$ cat src/rtl/note_pkg.sv
// Shared types, lane geometry defaults and the lane-to-X helper for the
// falling-note scheduler and its hit arbiter.
package note_pkg;

    typedef enum logic [2:0] {
        LANE_RED    = 3'd0,
        LANE_BLUE   = 3'd1,
        LANE_GREEN  = 3'd2,
        LANE_YELLOW = 3'd3,
        LANE_ORANGE = 3'd4
    } lane_t;

    typedef struct packed {
        logic       valid;
        lane_t      lane;
        logic [9:0] y;
    } note_slot_t;

    typedef enum logic {
        ST_IDLE,
        ST_UPDATE
    } sched_state_t;

    localparam int NUM_LANES       = 5;
    localparam int DEF_NUM_SLOTS   = 8;
    localparam int DEF_SPEED       = 4;
    localparam int DEF_SCREEN_H    = 480;
    localparam int DEF_SPRITE_W    = 64;
    localparam int DEF_LANE_X0     = 128;
    localparam int DEF_LANE_PITCH  = 80;

    // Left edge of a lane's sprite column; notes carry no X of their own.
    function automatic logic [11:0] laneX(input lane_t lane, input int x0, input int pitch);
        return 12'(x0 + int'(lane) * pitch);
    endfunction

endpackage

$ cat src/rtl/note_scheduler_if.sv
// Spawn handshake, pixel query and status bundle between the song sequencer /
// video pipeline (master) and the note scheduler (slave).
interface note_scheduler_if;

    logic        frame_start;
    logic        spawn_valid;
    logic [2:0]  spawn_lane;
    logic        spawn_ready;
    logic        spawn_err;
    logic [9:0]  DrawX;
    logic [9:0]  DrawY;
    logic        is_sprite_red;
    logic        is_sprite_blue;
    logic        is_sprite_green;
    logic        is_sprite_yellow;
    logic        is_sprite_orange;
    logic [12:0] sprite_addr;
    logic [4:0]  active_count;
    logic [7:0]  miss_count;
    logic        frame_overrun;

    modport master (
        output frame_start, spawn_valid, spawn_lane, DrawX, DrawY,
        input  spawn_ready, spawn_err, is_sprite_red, is_sprite_blue,
               is_sprite_green, is_sprite_yellow, is_sprite_orange,
               sprite_addr, active_count, miss_count, frame_overrun
    );

    modport slave (
        input  frame_start, spawn_valid, spawn_lane, DrawX, DrawY,
        output spawn_ready, spawn_err, is_sprite_red, is_sprite_blue,
               is_sprite_green, is_sprite_yellow, is_sprite_orange,
               sprite_addr, active_count, miss_count, frame_overrun
    );

endinterface

$ cat src/rtl/note_hit_arbiter.sv
// Combinational per-slot sprite window test with lowest-index priority,
// yielding the winning lane and its sprite-local ROM address.
module note_hit_arbiter
    import note_pkg::*;
#(
    parameter int NUM_SLOTS  = DEF_NUM_SLOTS,
    parameter int SPRITE_W   = DEF_SPRITE_W,
    parameter int LANE_X0    = DEF_LANE_X0,
    parameter int LANE_PITCH = DEF_LANE_PITCH
) (
    input  note_slot_t [NUM_SLOTS-1:0] slots_i,
    input  logic [9:0]                 drawX_i,
    input  logic [9:0]                 drawY_i,
    output logic                       hit_o,
    output lane_t                      lane_o,
    output logic [12:0]                addr_o
);

    logic [11:0] px;
    logic [11:0] py;

    assign px = {2'b00, drawX_i};
    assign py = {2'b00, drawY_i};

    // Scan from the top index downward so the lowest-index hit is the one left standing.
    always_comb begin
        logic [11:0] sx;
        logic [11:0] sy;
        hit_o  = 1'b0;
        lane_o = LANE_RED;
        addr_o = '0;
        sx     = '0;
        sy     = '0;
        for (int i = NUM_SLOTS - 1; i >= 0; i--) begin
            sx = laneX(slots_i[i].lane, LANE_X0, LANE_PITCH);
            sy = {2'b00, slots_i[i].y};
            if (slots_i[i].valid &&
                px >= sx && px < sx + 12'(SPRITE_W) &&
                py >= sy && py < sy + 12'(SPRITE_W)) begin
                hit_o  = 1'b1;
                lane_o = slots_i[i].lane;
                addr_o = 13'(py - sy) * 13'(SPRITE_W) + 13'(px - sx);
            end
        end
    end

endmodule

$ cat src/rtl/note_scheduler.sv
// Falling-note pool: accepts spawns while idle, advances every note once per
// frame during vblank, and answers per-pixel sprite queries one cycle later.
module note_scheduler
    import note_pkg::*;
#(
    parameter int NUM_SLOTS  = DEF_NUM_SLOTS,
    parameter int SPEED      = DEF_SPEED,
    parameter int SCREEN_H   = DEF_SCREEN_H,
    parameter int SPRITE_W   = DEF_SPRITE_W,
    parameter int LANE_X0    = DEF_LANE_X0,
    parameter int LANE_PITCH = DEF_LANE_PITCH
) (
    input logic            Clk,
    input logic            Reset,
    note_scheduler_if.slave bus
);

    localparam int IDX_W = $clog2(NUM_SLOTS);

    sched_state_t               state_q, state_d;
    logic [IDX_W-1:0]           idx_q, idx_d;
    note_slot_t [NUM_SLOTS-1:0] slots_q, slots_d;
    logic [4:0]                 activeCount_q, activeCount_d;
    logic [7:0]                 missCount_q, missCount_d;
    logic                       spawnErr_q, spawnErr_d;
    logic                       overrun_q, overrun_d;
    logic [4:0]                 sprite_q, sprite_d;
    logic [12:0]                addr_q, addr_d;

    logic             freeFound;
    logic [IDX_W-1:0] freeIdx;
    logic             spawnReady;
    logic [10:0]      nextY;
    logic             hit;
    lane_t            hitLane;
    logic [12:0]      hitAddr;

    always_comb begin
        freeFound = 1'b0;
        freeIdx   = '0;
        for (int i = NUM_SLOTS - 1; i >= 0; i--) begin
            if (!slots_q[i].valid) begin
                freeFound = 1'b1;
                freeIdx   = IDX_W'(i);
            end
        end
    end

    assign spawnReady = !Reset && (state_q == ST_IDLE) && freeFound && !bus.frame_start;
    assign nextY      = {1'b0, slots_q[idx_q].y} + 11'(SPEED);

    always_comb begin
        state_d       = state_q;
        idx_d         = idx_q;
        slots_d       = slots_q;
        activeCount_d = activeCount_q;
        missCount_d   = missCount_q;
        spawnErr_d    = 1'b0;
        overrun_d     = 1'b0;
        case (state_q)
            ST_IDLE: begin
                if (bus.spawn_valid && spawnReady) begin
                    if (bus.spawn_lane >= 3'(NUM_LANES)) begin
                        spawnErr_d = 1'b1;
                    end else begin
                        slots_d[freeIdx] = '{valid: 1'b1, lane: lane_t'(bus.spawn_lane), y: 10'd0};
                        activeCount_d    = activeCount_q + 5'd1;
                    end
                end
                if (bus.frame_start) begin
                    state_d = ST_UPDATE;
                    idx_d   = '0;
                end
            end
            ST_UPDATE: begin
                overrun_d = bus.frame_start;
                if (slots_q[idx_q].valid) begin
                    if (nextY >= 11'(SCREEN_H)) begin
                        slots_d[idx_q].valid = 1'b0;
                        activeCount_d        = activeCount_q - 5'd1;
                        if (missCount_q != 8'hFF) begin
                            missCount_d = missCount_q + 8'd1;
                        end
                    end else begin
                        slots_d[idx_q].y = nextY[9:0];
                    end
                end
                if (idx_q == IDX_W'(NUM_SLOTS - 1)) begin
                    state_d = ST_IDLE;
                end
                idx_d = idx_q + 1'b1;
            end
            default: state_d = ST_IDLE;
        endcase
    end

    note_hit_arbiter #(
        .NUM_SLOTS (NUM_SLOTS),
        .SPRITE_W  (SPRITE_W),
        .LANE_X0   (LANE_X0),
        .LANE_PITCH(LANE_PITCH)
    ) u_arbiter (
        .slots_i (slots_q),
        .drawX_i (bus.DrawX),
        .drawY_i (bus.DrawY),
        .hit_o   (hit),
        .lane_o  (hitLane),
        .addr_o  (hitAddr)
    );

    // Registering here lines the flags up with the frameRAM's one-cycle read.
    assign sprite_d = hit ? (5'b00001 << hitLane) : 5'b00000;
    assign addr_d   = hit ? hitAddr : 13'd0;

    always_ff @(posedge Clk or posedge Reset) begin
        if (Reset) begin
            state_q       <= ST_IDLE;
            idx_q         <= '0;
            slots_q       <= '0;
            activeCount_q <= '0;
            missCount_q   <= '0;
            spawnErr_q    <= 1'b0;
            overrun_q     <= 1'b0;
            sprite_q      <= '0;
            addr_q        <= '0;
        end else begin
            state_q       <= state_d;
            idx_q         <= idx_d;
            slots_q       <= slots_d;
            activeCount_q <= activeCount_d;
            missCount_q   <= missCount_d;
            spawnErr_q    <= spawnErr_d;
            overrun_q     <= overrun_d;
            sprite_q      <= sprite_d;
            addr_q        <= addr_d;
        end
    end

    assign bus.spawn_ready      = spawnReady;
    assign bus.spawn_err        = spawnErr_q;
    assign bus.frame_overrun    = overrun_q;
    assign bus.active_count     = activeCount_q;
    assign bus.miss_count       = missCount_q;
    assign bus.is_sprite_red    = sprite_q[0];
    assign bus.is_sprite_blue   = sprite_q[1];
    assign bus.is_sprite_green  = sprite_q[2];
    assign bus.is_sprite_yellow = sprite_q[3];
    assign bus.is_sprite_orange = sprite_q[4];
    assign bus.sprite_addr      = addr_q;

endmodule

$ cat src/flat_wrapper.sv
// flat-port wrapper written by rule: the top's interface ports become plain ports
module note_scheduler_flat import note_pkg::*;
#(
    parameter int NUM_SLOTS  = DEF_NUM_SLOTS,
    parameter int SPEED      = DEF_SPEED,
    parameter int SCREEN_H   = DEF_SCREEN_H,
    parameter int SPRITE_W   = DEF_SPRITE_W,
    parameter int LANE_X0    = DEF_LANE_X0,
    parameter int LANE_PITCH = DEF_LANE_PITCH
)
  (Clk, Reset, bus_frame_start, bus_spawn_valid, bus_spawn_lane, bus_DrawX, bus_DrawY, bus_spawn_ready, bus_spawn_err, bus_is_sprite_red, bus_is_sprite_blue, bus_is_sprite_green, bus_is_sprite_yellow, bus_is_sprite_orange, bus_sprite_addr, bus_active_count, bus_miss_count, bus_frame_overrun);
  note_scheduler_if bus_i ();
  input logic Clk;
  input logic Reset;
  input wire logic [$bits(bus_i.frame_start)-1:0] bus_frame_start;
  input wire logic [$bits(bus_i.spawn_valid)-1:0] bus_spawn_valid;
  input wire logic [$bits(bus_i.spawn_lane)-1:0] bus_spawn_lane;
  input wire logic [$bits(bus_i.DrawX)-1:0] bus_DrawX;
  input wire logic [$bits(bus_i.DrawY)-1:0] bus_DrawY;
  output wire logic [$bits(bus_i.spawn_ready)-1:0] bus_spawn_ready;
  output wire logic [$bits(bus_i.spawn_err)-1:0] bus_spawn_err;
  output wire logic [$bits(bus_i.is_sprite_red)-1:0] bus_is_sprite_red;
  output wire logic [$bits(bus_i.is_sprite_blue)-1:0] bus_is_sprite_blue;
  output wire logic [$bits(bus_i.is_sprite_green)-1:0] bus_is_sprite_green;
  output wire logic [$bits(bus_i.is_sprite_yellow)-1:0] bus_is_sprite_yellow;
  output wire logic [$bits(bus_i.is_sprite_orange)-1:0] bus_is_sprite_orange;
  output wire logic [$bits(bus_i.sprite_addr)-1:0] bus_sprite_addr;
  output wire logic [$bits(bus_i.active_count)-1:0] bus_active_count;
  output wire logic [$bits(bus_i.miss_count)-1:0] bus_miss_count;
  output wire logic [$bits(bus_i.frame_overrun)-1:0] bus_frame_overrun;
  assign bus_i.frame_start = bus_frame_start;
  assign bus_i.spawn_valid = bus_spawn_valid;
  assign bus_i.spawn_lane = bus_spawn_lane;
  assign bus_i.DrawX = bus_DrawX;
  assign bus_i.DrawY = bus_DrawY;
  assign bus_spawn_ready = bus_i.spawn_ready;
  assign bus_spawn_err = bus_i.spawn_err;
  assign bus_is_sprite_red = bus_i.is_sprite_red;
  assign bus_is_sprite_blue = bus_i.is_sprite_blue;
  assign bus_is_sprite_green = bus_i.is_sprite_green;
  assign bus_is_sprite_yellow = bus_i.is_sprite_yellow;
  assign bus_is_sprite_orange = bus_i.is_sprite_orange;
  assign bus_sprite_addr = bus_i.sprite_addr;
  assign bus_active_count = bus_i.active_count;
  assign bus_miss_count = bus_i.miss_count;
  assign bus_frame_overrun = bus_i.frame_overrun;
  note_scheduler #(.NUM_SLOTS(NUM_SLOTS), .SPEED(SPEED), .SCREEN_H(SCREEN_H), .SPRITE_W(SPRITE_W), .LANE_X0(LANE_X0), .LANE_PITCH(LANE_PITCH)) u_core (.Clk(Clk), .Reset(Reset), .bus(bus_i));
endmodule
$ cat config.mk
export PLATFORM = ihp-sg13g2
export DESIGN_NAME = note_scheduler_flat
export DESIGN_NICKNAME = d
export VERILOG_FILES = /design/src/rtl/note_pkg.sv /design/src/rtl/note_scheduler_if.sv /design/src/rtl/note_hit_arbiter.sv /design/src/rtl/note_scheduler.sv /design/src/flat_wrapper.sv
export SDC_FILE = /design/constraint.sdc
export NUM_CORES = 1
export LEC_CHECK = 0
export ABC_AREA = 1
export BUFFER_PORTS_ARGS = -buffer_cell sg13g2_buf_2
export CORE_ASPECT_RATIO = 2
export CORE_MARGIN = 20
export CORE_UTILIZATION = 46
export DETAILED_ROUTE_END_ITERATION = 8
export PLACE_DENSITY = 0.63
export SKIP_LAST_GASP = 1
export SYNTH_ARGS = -nofsm -noshare
export SYNTH_HDL_FRONTEND = slang
export SYNTH_SLANG_ARGS = --single-unit
$ cat constraint.sdc
create_clock -name Clk -period 11.25 [get_ports Clk]
set_clock_uncertainty 0.15 [all_clocks]
set_input_delay 2.25 -clock Clk [delete_from_list [all_inputs] [get_ports Clk]]
set_output_delay 2.25 -clock Clk [all_outputs]
set_load 0.03 [all_outputs]
==> flow_results.org, run 1 <==
** Synth
- The netlist uses 38 different library cells.
- Flops & latches, synth :: 140
- Mean instance size in the synthesized netlist :: 12.0 µm²
- The most used flip-flop cell after synthesis is sg13g2_dfrbpq_1.
- The number of nets handed over by synthesis was 2148.
- By count the netlist is led by sg13g2_nand2_1, sg13g2_o21ai_1, sg13g2_nor2_1.
- Number of standard cells after synthesis :: 2121
- Summed over its instances, the top area cell type makes up 26.8% of the synthesized netlist area.
- The synthesized netlist occupies a cell area of 0.0256 mm².
- The share of the Yosys chip area taken by registers is 26.8%.
- For this run, the number of Yosys warnings is 1.
- Cell taking the most area after synthesis :: sg13g2_dfrbpq_1
- Area contributors post-synth :: sg13g2_dfrbpq_1, sg13g2_nand2_1, sg13g2_xnor2_1
- Most repeated cell in the gate-level netlist after synthesis :: sg13g2_nand2_1

** Global routing
- Entering global routing, the biggest net connects 17 pins.
- Global-route wire length before repair :: 97300 µm
- Number of global-route vias before repair :: 12900
- The total overflow left after global routing is 0.
- Across every metal layer, demand over resource in global routing totals 11.7%.
- Antenna violations before repair :: 1

** STA
- Share of the cycle needed by the critical path after routing :: 46.9%
- Adding up every negative setup slack in the final design gives 0 ps.
- The number of hold violations in the final report came to 0.
- At the pin with the least slew margin, the transition time is 626 ps.
- The worst path in the final design needs a cycle of 5280 ps, including I/O delays and setup.
- Final setup violation count :: 0
- Max Clock Freq :: 189 MHz
- Worst slew margin relative to its limit :: 75.1%
- The final-report max-slew violation count was 0.
- RSZ-0062 raised after global routing :: no
- Max-fanout violation count :: 1
- Hold is met by 133 ps.

** Placed design
- HPWL after detailed placement :: 57500 µm
- At the end of routability-driven placement, the weighted congestion stood at 0.588.
- Number of placed instances, taps included :: 2111
- Count of input and output buffers :: 59

** Floorplan
- In this run the count of I/O pins placed on the die edge is 61.
- Die Outline Area :: 0.0771 mm²
- The total area inside the core boundary comes to 0.0546 mm².
- Initial core utilization :: 46.8%
- The die is 373 µm tall.
- During tapcell insertion the tool placed 0 well taps.
- In this run the core area contains 87 standard-cell rows.
- Die Width :: 207 µm

** Hold path
- The path with the worst hold slack has its endpoint at u_core.bus.active_count[4].
- Worst min-delay path startpoint :: u_core.bus.active_count[4]
- Min-Delay Path Class :: reg -> reg
- Instance count along the most critical hold path :: 1

** Setup path
- For the worst setup path, the data arrival time is 2880 ps.
- The endpoint identified for the worst register-to-register timing path is u_core.slots_q[49].
- In this design, the stage delay of the slowest critical-path cell is 200 ps.
- Crit-path most repeated cell :: sg13g2_buf_2
- Along the worst path, the maximum fanout reaches 8.
- The critical path is of the in -> out type.
- Worst Setup End Kind :: primary output
- Data on the critical path is required at its endpoint by 8850 ps.
- Measured in cells, the most critical reg-to-reg path has a length of 24.
- Cell-by-cell trace of the critical path :: buf_2 -> inv_1 -> nand2_1 -> a21oi_1 -> buf_2
- The worst register-to-register path has a setup slack of 7850 ps.
- Reg-to-reg critical path startpoint :: u_core.idx_q[0]
- The worst setup path is launched from an input port.
- On the critical path, the stage with the largest delay is an instance of sg13g2_inv_1.

** Finish
- Final net count :: 2189
- Antenna diode instance count :: 0
- Relative to the synthesized area, the layout overhead comes to 5.43%.
- End-of-flow core utilization :: 49.3%
- Of the cells placed in the final design, the portion with a size suffix greater than 1 is 11.3%.
- Excluding fillers, the count of instances in the completed layout stands at 2172.

** CTS
- After clock tree synthesis, the repair step resized 0 gates.
- Buffers inserted during post-CTS setup optimization :: 0
- CTS tree :: done
- H-tree depth reported by CTS :: 5
- The number of clock buffers added by TritonCTS is 49.
- In this run the clock root is driven by a sg13g2_buf_16.
- Sink Count :: 140
- Clock latency reported for the late side of the worst-skew pair :: 290 ps
- The clock passes through at most 3 buffers.
- Clock slew at the register clock pins of the worst setup and hold paths :: 20 ps
- After clock tree synthesis, the flow added hold-fix buffers numbering 0.

** Status
- Failing checks :: max-fanout violations
- The flow ran to the end, but the final reports show violations.

** Drt
- After the first detailed-routing iteration, the DRC count stood at 1358.
- WL per Instance :: 31.1 µm
- Total routed wirelength :: 67600 µm
- Detailed Routing Iterations Pass 1 :: 4
- Once detail routing completed, the nets flagged for antenna violations numbered 0.
- Post-route DRC :: 0
- Vias after detailed routing :: 14600
- Via density per instance :: 6.73

** Pwr
- Power spread over the standard cell area amounts to 128 mW/mm².
- The analysis attributes to cell leakage a power of 1850 nW.
- Across the VDD grid, the largest voltage drop is 0.00479 V.

** Job
- Total of max-cap violations :: 0
[critical path, delay by kind of cell]
family / cells / cell delay (ps)
AND/OR/NAND/NOR: 1 / 120
AO/OA/AOI/OAI: 1 / 110
buffers and inverters: 3 / 400
[placed cells by master (no fill, tap or decap), types with 3 or more instances in the layout]
cell / netlist / routed
sg13g2_and4_1: 4 / 4
sg13g2_mux2_1: 3 / 3
sg13g2_buf_2: 20 / 59
sg13g2_xor2_1: 79 / 79
sg13g2_a21oi_1: 131 / 131
sg13g2_inv_8: 4 / 4
sg13g2_a221oi_1: 12 / 12
sg13g2_nor3_1: 19 / 19
sg13g2_nor2_1: 193 / 193
sg13g2_nor2_2: 27 / 27
sg13g2_nand2_1: 431 / 431
sg13g2_nand3_1: 53 / 53
sg13g2_inv_2: 10 / 10
sg13g2_buf_1: 76 / 91
sg13g2_buf_16: 5 / 49
sg13g2_xnor2_1: 156 / 156
sg13g2_or2_1: 5 / 5
sg13g2_inv_4: 14 / 14
sg13g2_nand2_2: 64 / 64
sg13g2_nand2b_1: 61 / 61
sg13g2_nand2b_2: 3 / 3
sg13g2_a21oi_2: 12 / 12
sg13g2_nand4_1: 10 / 10
sg13g2_nor2b_1: 52 / 52
sg13g2_and2_1: 7 / 7
sg13g2_inv_1: 179 / 191
sg13g2_o21ai_1: 229 / 229
sg13g2_a22oi_1: 41 / 41
sg13g2_nand3b_1: 7 / 7
sg13g2_a21o_1: 7 / 7
sg13g2_dfrbpq_1: 140 / 140
[layout make-up]
| class | count | area, µm² |
|---|---|---|
| tie | 1 | 7.26 |
| sequential | 140 | 6860 |
| clock inverter | 12 | 65.3 |
| clock buffer | 49 | 2220 |
| inverter | 207 | 1270 |
| timing repair buffer | 150 | 1200 |
| multi-input combinational | 1613 | 15300 |
| fill | 3424 | 27700 |
[flip-flops by register name, summed over array words and instances (netlist names)]
name,count
u_core.bus.sprite_addr,12
u_core.bus.active_count,5
u_core.bus.spawn_err,1
u_core.state_q,1
u_core.sprite_q,5
u_core.slots_q,104
u_core.bus.miss_count,8
u_core.idx_q,3
u_core.bus.frame_overrun,1
[how the worst max path moves through the flow]
stage / startpoint / end / cells after the start
after floorplan: Reset / bus_spawn_ready / 3
after global placement: Reset / bus_spawn_ready / 5
after detailed placement: Reset / bus_spawn_ready / 5
after CTS: Reset / bus_spawn_ready / 5
after global routing: Reset / bus_spawn_ready / 5
final: Reset / bus_spawn_ready / 5
[where the power goes]
part | switching (mW) | internal, mW
sequential | 0.164 | 0.901
clock | 0.230 | 0.633
combinational | 0.947 | 0.559
total | 1.34 | 2.09
[metrics by stage]
step	area, µm²	worst slack (ps)	total power, mW
3_5_place_dp	24600	5920	2.55
3_3_place_gp	24600	5920	2.52
4_1_cts	26900	5920	3.42
6_report	26900	5970	3.44
2_1_floorplan	25600	4020	2.25
5_1_grt	26900	5870	3.63
[routing by layer]
layer   routed length (µm)  vias up  global-route usage, %
Metal5                  30        -                      0
Metal4               11500       10                   3.84
Metal3               21000      882                   12.5
Metal2               35100     6818                   33.1
Metal1                   -     6901                      -
[kinds of logic (layout without fill, tap and decap cells)]
family | Yosys count | after routing | synth area share (%)
simple gates | 943 | 943 | 30.1
compound gates | 432 | 432 | 16.2
buf+inv | 367 | 418 | 13.2
xor+xnor | 235 | 235 | 13.4
flops | 140 | 140 | 26.8
mux | 3 | 3 | 0.213
other cells | 1 | 1 | 0.0284
Power figures use the tool's default switching activity.
==> inputs of run 2 (changes only) <==
==> constraint.sdc (replaced) <==
create_clock -name Clk -period 5.1 [get_ports Clk]
set_clock_uncertainty 0.15 [all_clocks]
set_input_delay 1.02 -clock Clk [delete_from_list [all_inputs] [get_ports Clk]]
set_output_delay 1.02 -clock Clk [all_outputs]
set_load 0.03 [all_outputs]
==> flow_results.org, run 2 (synthesis results as in run 1) <==
** STA
- In the finished design, the share of the clock period the worst path needs comes to 69.4%.
- Worst slew margin relative to its limit :: 70.4%
- In the final timing run, aggregate negative setup slack is 0 ps.
- Total count of max-transition violations in the final report :: 0
- The number of max-fanout violations in the final report is 1.
- Final setup violation count :: 0
- Based on the critical path, the design can be clocked at up to 283 MHz.
- Counting I/O delays and the setup requirement, the final critical path takes 3540 ps.
- At the pin with the least slew margin, the transition time is 742 ps.
- Hold is met by 125 ps.
- Setup repair after global routing left no endpoint under its margin.
- The number of hold violations in the final report was 0.

** Global routing
- GRT Total Usage :: 11.8%
- Entering global routing, the biggest net connects 17 pins.
- Antenna violations before repair :: 1
- The number of global-route vias before repair is 13000.
- Global-route wire length before repair :: 98900 µm
- The total overflow left after global routing is 0.

** Floorplan
- The die covers 0.0771 mm².
- Vertical extent of the die :: 373 µm
- After floorplanning, the core was sized to cover 0.0546 mm².
- Die Width :: 207 µm
- The floorplan has 87 rows.
- Well Taps :: 0
- Initial core utilization :: 46.8%
- In this run the count of I/O pins placed on the die edge is 61.

** CTS
- Counting the buffers created by CTS gives 49.
- H-tree depth reported by CTS :: 5
- TritonCTS built the clock tree.
- The tree is rooted in a sg13g2_buf_16.
- The longest clock path from root to sink contains 3 buffers.
- Post-CTS Resized :: 0
- Number of buffers added to fix hold violations after cts :: 0
- Buffers inserted during post-CTS setup optimization :: 0
- Clock-pin slew was measured on the worst setup and hold paths at 20 ps.
- Clock latency reported for the late side of the worst-skew pair :: 300 ps
- Sink Count :: 140

** Setup path
- In this run the worst setup path terminates at u_core.slots_q[104].
- Setup slack, reg-to-reg :: 1560 ps
- The endpoint identified for the worst register-to-register timing path is u_core.slots_q[104].
- Worst setup path startpoint :: u_core.idx_q[0]
- On the worst path, the slowest cell contributes a delay of 620 ps.
- In this run the critical register-to-register path is launched from u_core.idx_q[0].
- Worst endpoint required time :: 5080 ps
- Kind of start point of the critical path :: flip-flop
- Crit path DAT :: 3520 ps
- For this design, the slowest cell found on the critical path is sg13g2_nand4_1.
- STA classifies the critical path endpoint as a flip-flop.
- By instance count, the cell type seen most on the critical path is sg13g2_nor2_2.
- Counting cells, the worst reg-to-reg path comes to 18.
- WS Path Type :: reg -> reg
- Largest fanout of any net on the critical path :: 8
- The signal on the critical path passes through inv_4 -> nand2_2 -> nor2_1 -> buf_1 -> a221oi_1 -> nand2_2 -> inv_4 -> nor2_2 -> nand2_2 -> nor2_2 -> nand2b_2 -> nor2_2 -> nor2_1 -> nor2_2 -> buf_1 -> inv_2 -> nand4_1 -> o21ai_1.

** Finish
- After the last flow step, the layout net total stands at 2188.
- The number of antenna diodes in the final layout is 0.
- The register with the most flip-flops in the layout has 104 of them.
- The area growth from synthesis to layout is 5.40%.
- Most frequent standard cell in the layout excluding fill and tap cells :: sg13g2_nand2_1
- Most flops, register :: u_core.slots_q
- In the layout the commonest cells are sg13g2_nand2_1, sg13g2_o21ai_1, sg13g2_nor2_1, sg13g2_inv_1, sg13g2_xnor2_1.
- Of the cells placed in the final design, the portion with a size suffix greater than 1 is 11.3%.

** Status
- Failing checks :: max-fanout violations
- Status :: finished with violations

** Pwr
- Power spread over the standard cell area amounts to 284 mW/mm².
- Peak supply drop :: 0.0153 V
- The analysis attributes to cell leakage a power of 1860 nW.

** Placed design
- Once detailed placement completed, the half-perimeter wirelength came to 58400 µm.
- At the end of routability-driven placement, the weighted congestion stood at 0.553.
- Count of input and output buffers :: 59

** Drt
- Vias after detailed routing :: 14600
- In the detailed route, the total length drawn on Metal4 is 10900 µm.
- Detailed Routing Iterations Pass 1 :: 5
- Via density per instance :: 6.73
- The count of nets left with antenna violations once routing finished came out at 0.
- After detailed routing, the Metal3 layer carries 21600 µm of wire.
- For this block, wires on Metal2 add up to 36300 µm.
- For this run, design rule violations remaining after detail routing come to 0.
- After detailed routing, the total wire length is 68800 µm.
- The detailed router finished its first iteration with 1143 violations.
- WL per Instance :: 31.7 µm

** Hold path
- Along the worst hold path, the cell count comes to 1.
- Min-Delay Path Class :: reg -> reg

** Job
- Total of max-cap violations :: 0
run 2: changes by cell type in the layout (fill, tap and decap cells not counted):
cell / before / now
sg13g2_buf_1: 91 / 89
sg13g2_buf_2: 59 / 60
run 2: through the flow:
stage	std cells	power (mW)	utilization, %	cell area, µm²	setup slack [ps]
6_report	2171	7.64	49.3	26900	1560
5_1_grt	2171	8.07	49.3	26900	1400
4_1_cts	2171	7.60	49.3	26900	1640
3_5_place_dp	2110	5.69	45.1	24600	1370
3_3_place_gp	2110	5.65	45.1	24600	1430
2_1_floorplan	2121	4.96	-	25600	327
run 2: power by group:
| part | total [mW] | internal [mW] | switching [mW] |
|---|---|---|---|
| registers | 2.38 | 1.99 | 0.397 |
| clock network | 1.90 | 1.40 | 0.501 |
| logic | 3.36 | 1.23 | 2.12 |
run 2: critical path: cells and delay by family (launching register included):
kind / cells / cell delay [ps]
AND/OR/NAND/NOR: 11 / 1850
flip-flops: 1 / 280
AO/OA/AOI/OAI: 2 / 440
buffers and inverters: 5 / 650
run 2: layout make-up:
| cell class | count | area (µm²) |
|---|---|---|
| multi-input combinational | 1613 | 15300 |
| tie | 1 | 7.26 |
| timing repair buffer | 149 | 1190 |
| clock buffer | 49 | 2220 |
| fill | 3387 | 27700 |
| inverter | 207 | 1270 |
| clock inverter | 12 | 65.3 |
| sequential | 140 | 6860 |
run 2: how the worst min path moves through the flow:
| stage | start | endpoint | slack [ps] |
|---|---|---|---|
| after floorplan | u_core.slots_q[99] | u_core.slots_q[99] | 130 |
| after global placement | u_core.bus.active_count[4] | u_core.bus.active_count[4] | 120 |
| after detailed placement | u_core.bus.active_count[4] | u_core.bus.active_count[4] | 130 |
| after CTS | u_core.bus.active_count[4] | u_core.bus.active_count[4] | 130 |
| after global routing | u_core.bus.active_count[4] | u_core.bus.active_count[4] | 140 |
| final | u_core.bus.active_count[4] | u_core.bus.active_count[4] | 130 |
run 2: layer usage:
metal   part of all wire (%)  GRT usage (%)
Metal3                    31           12.9
Metal4                    16           3.55
Metal5                 0.076              0
Metal2                    53           33.7
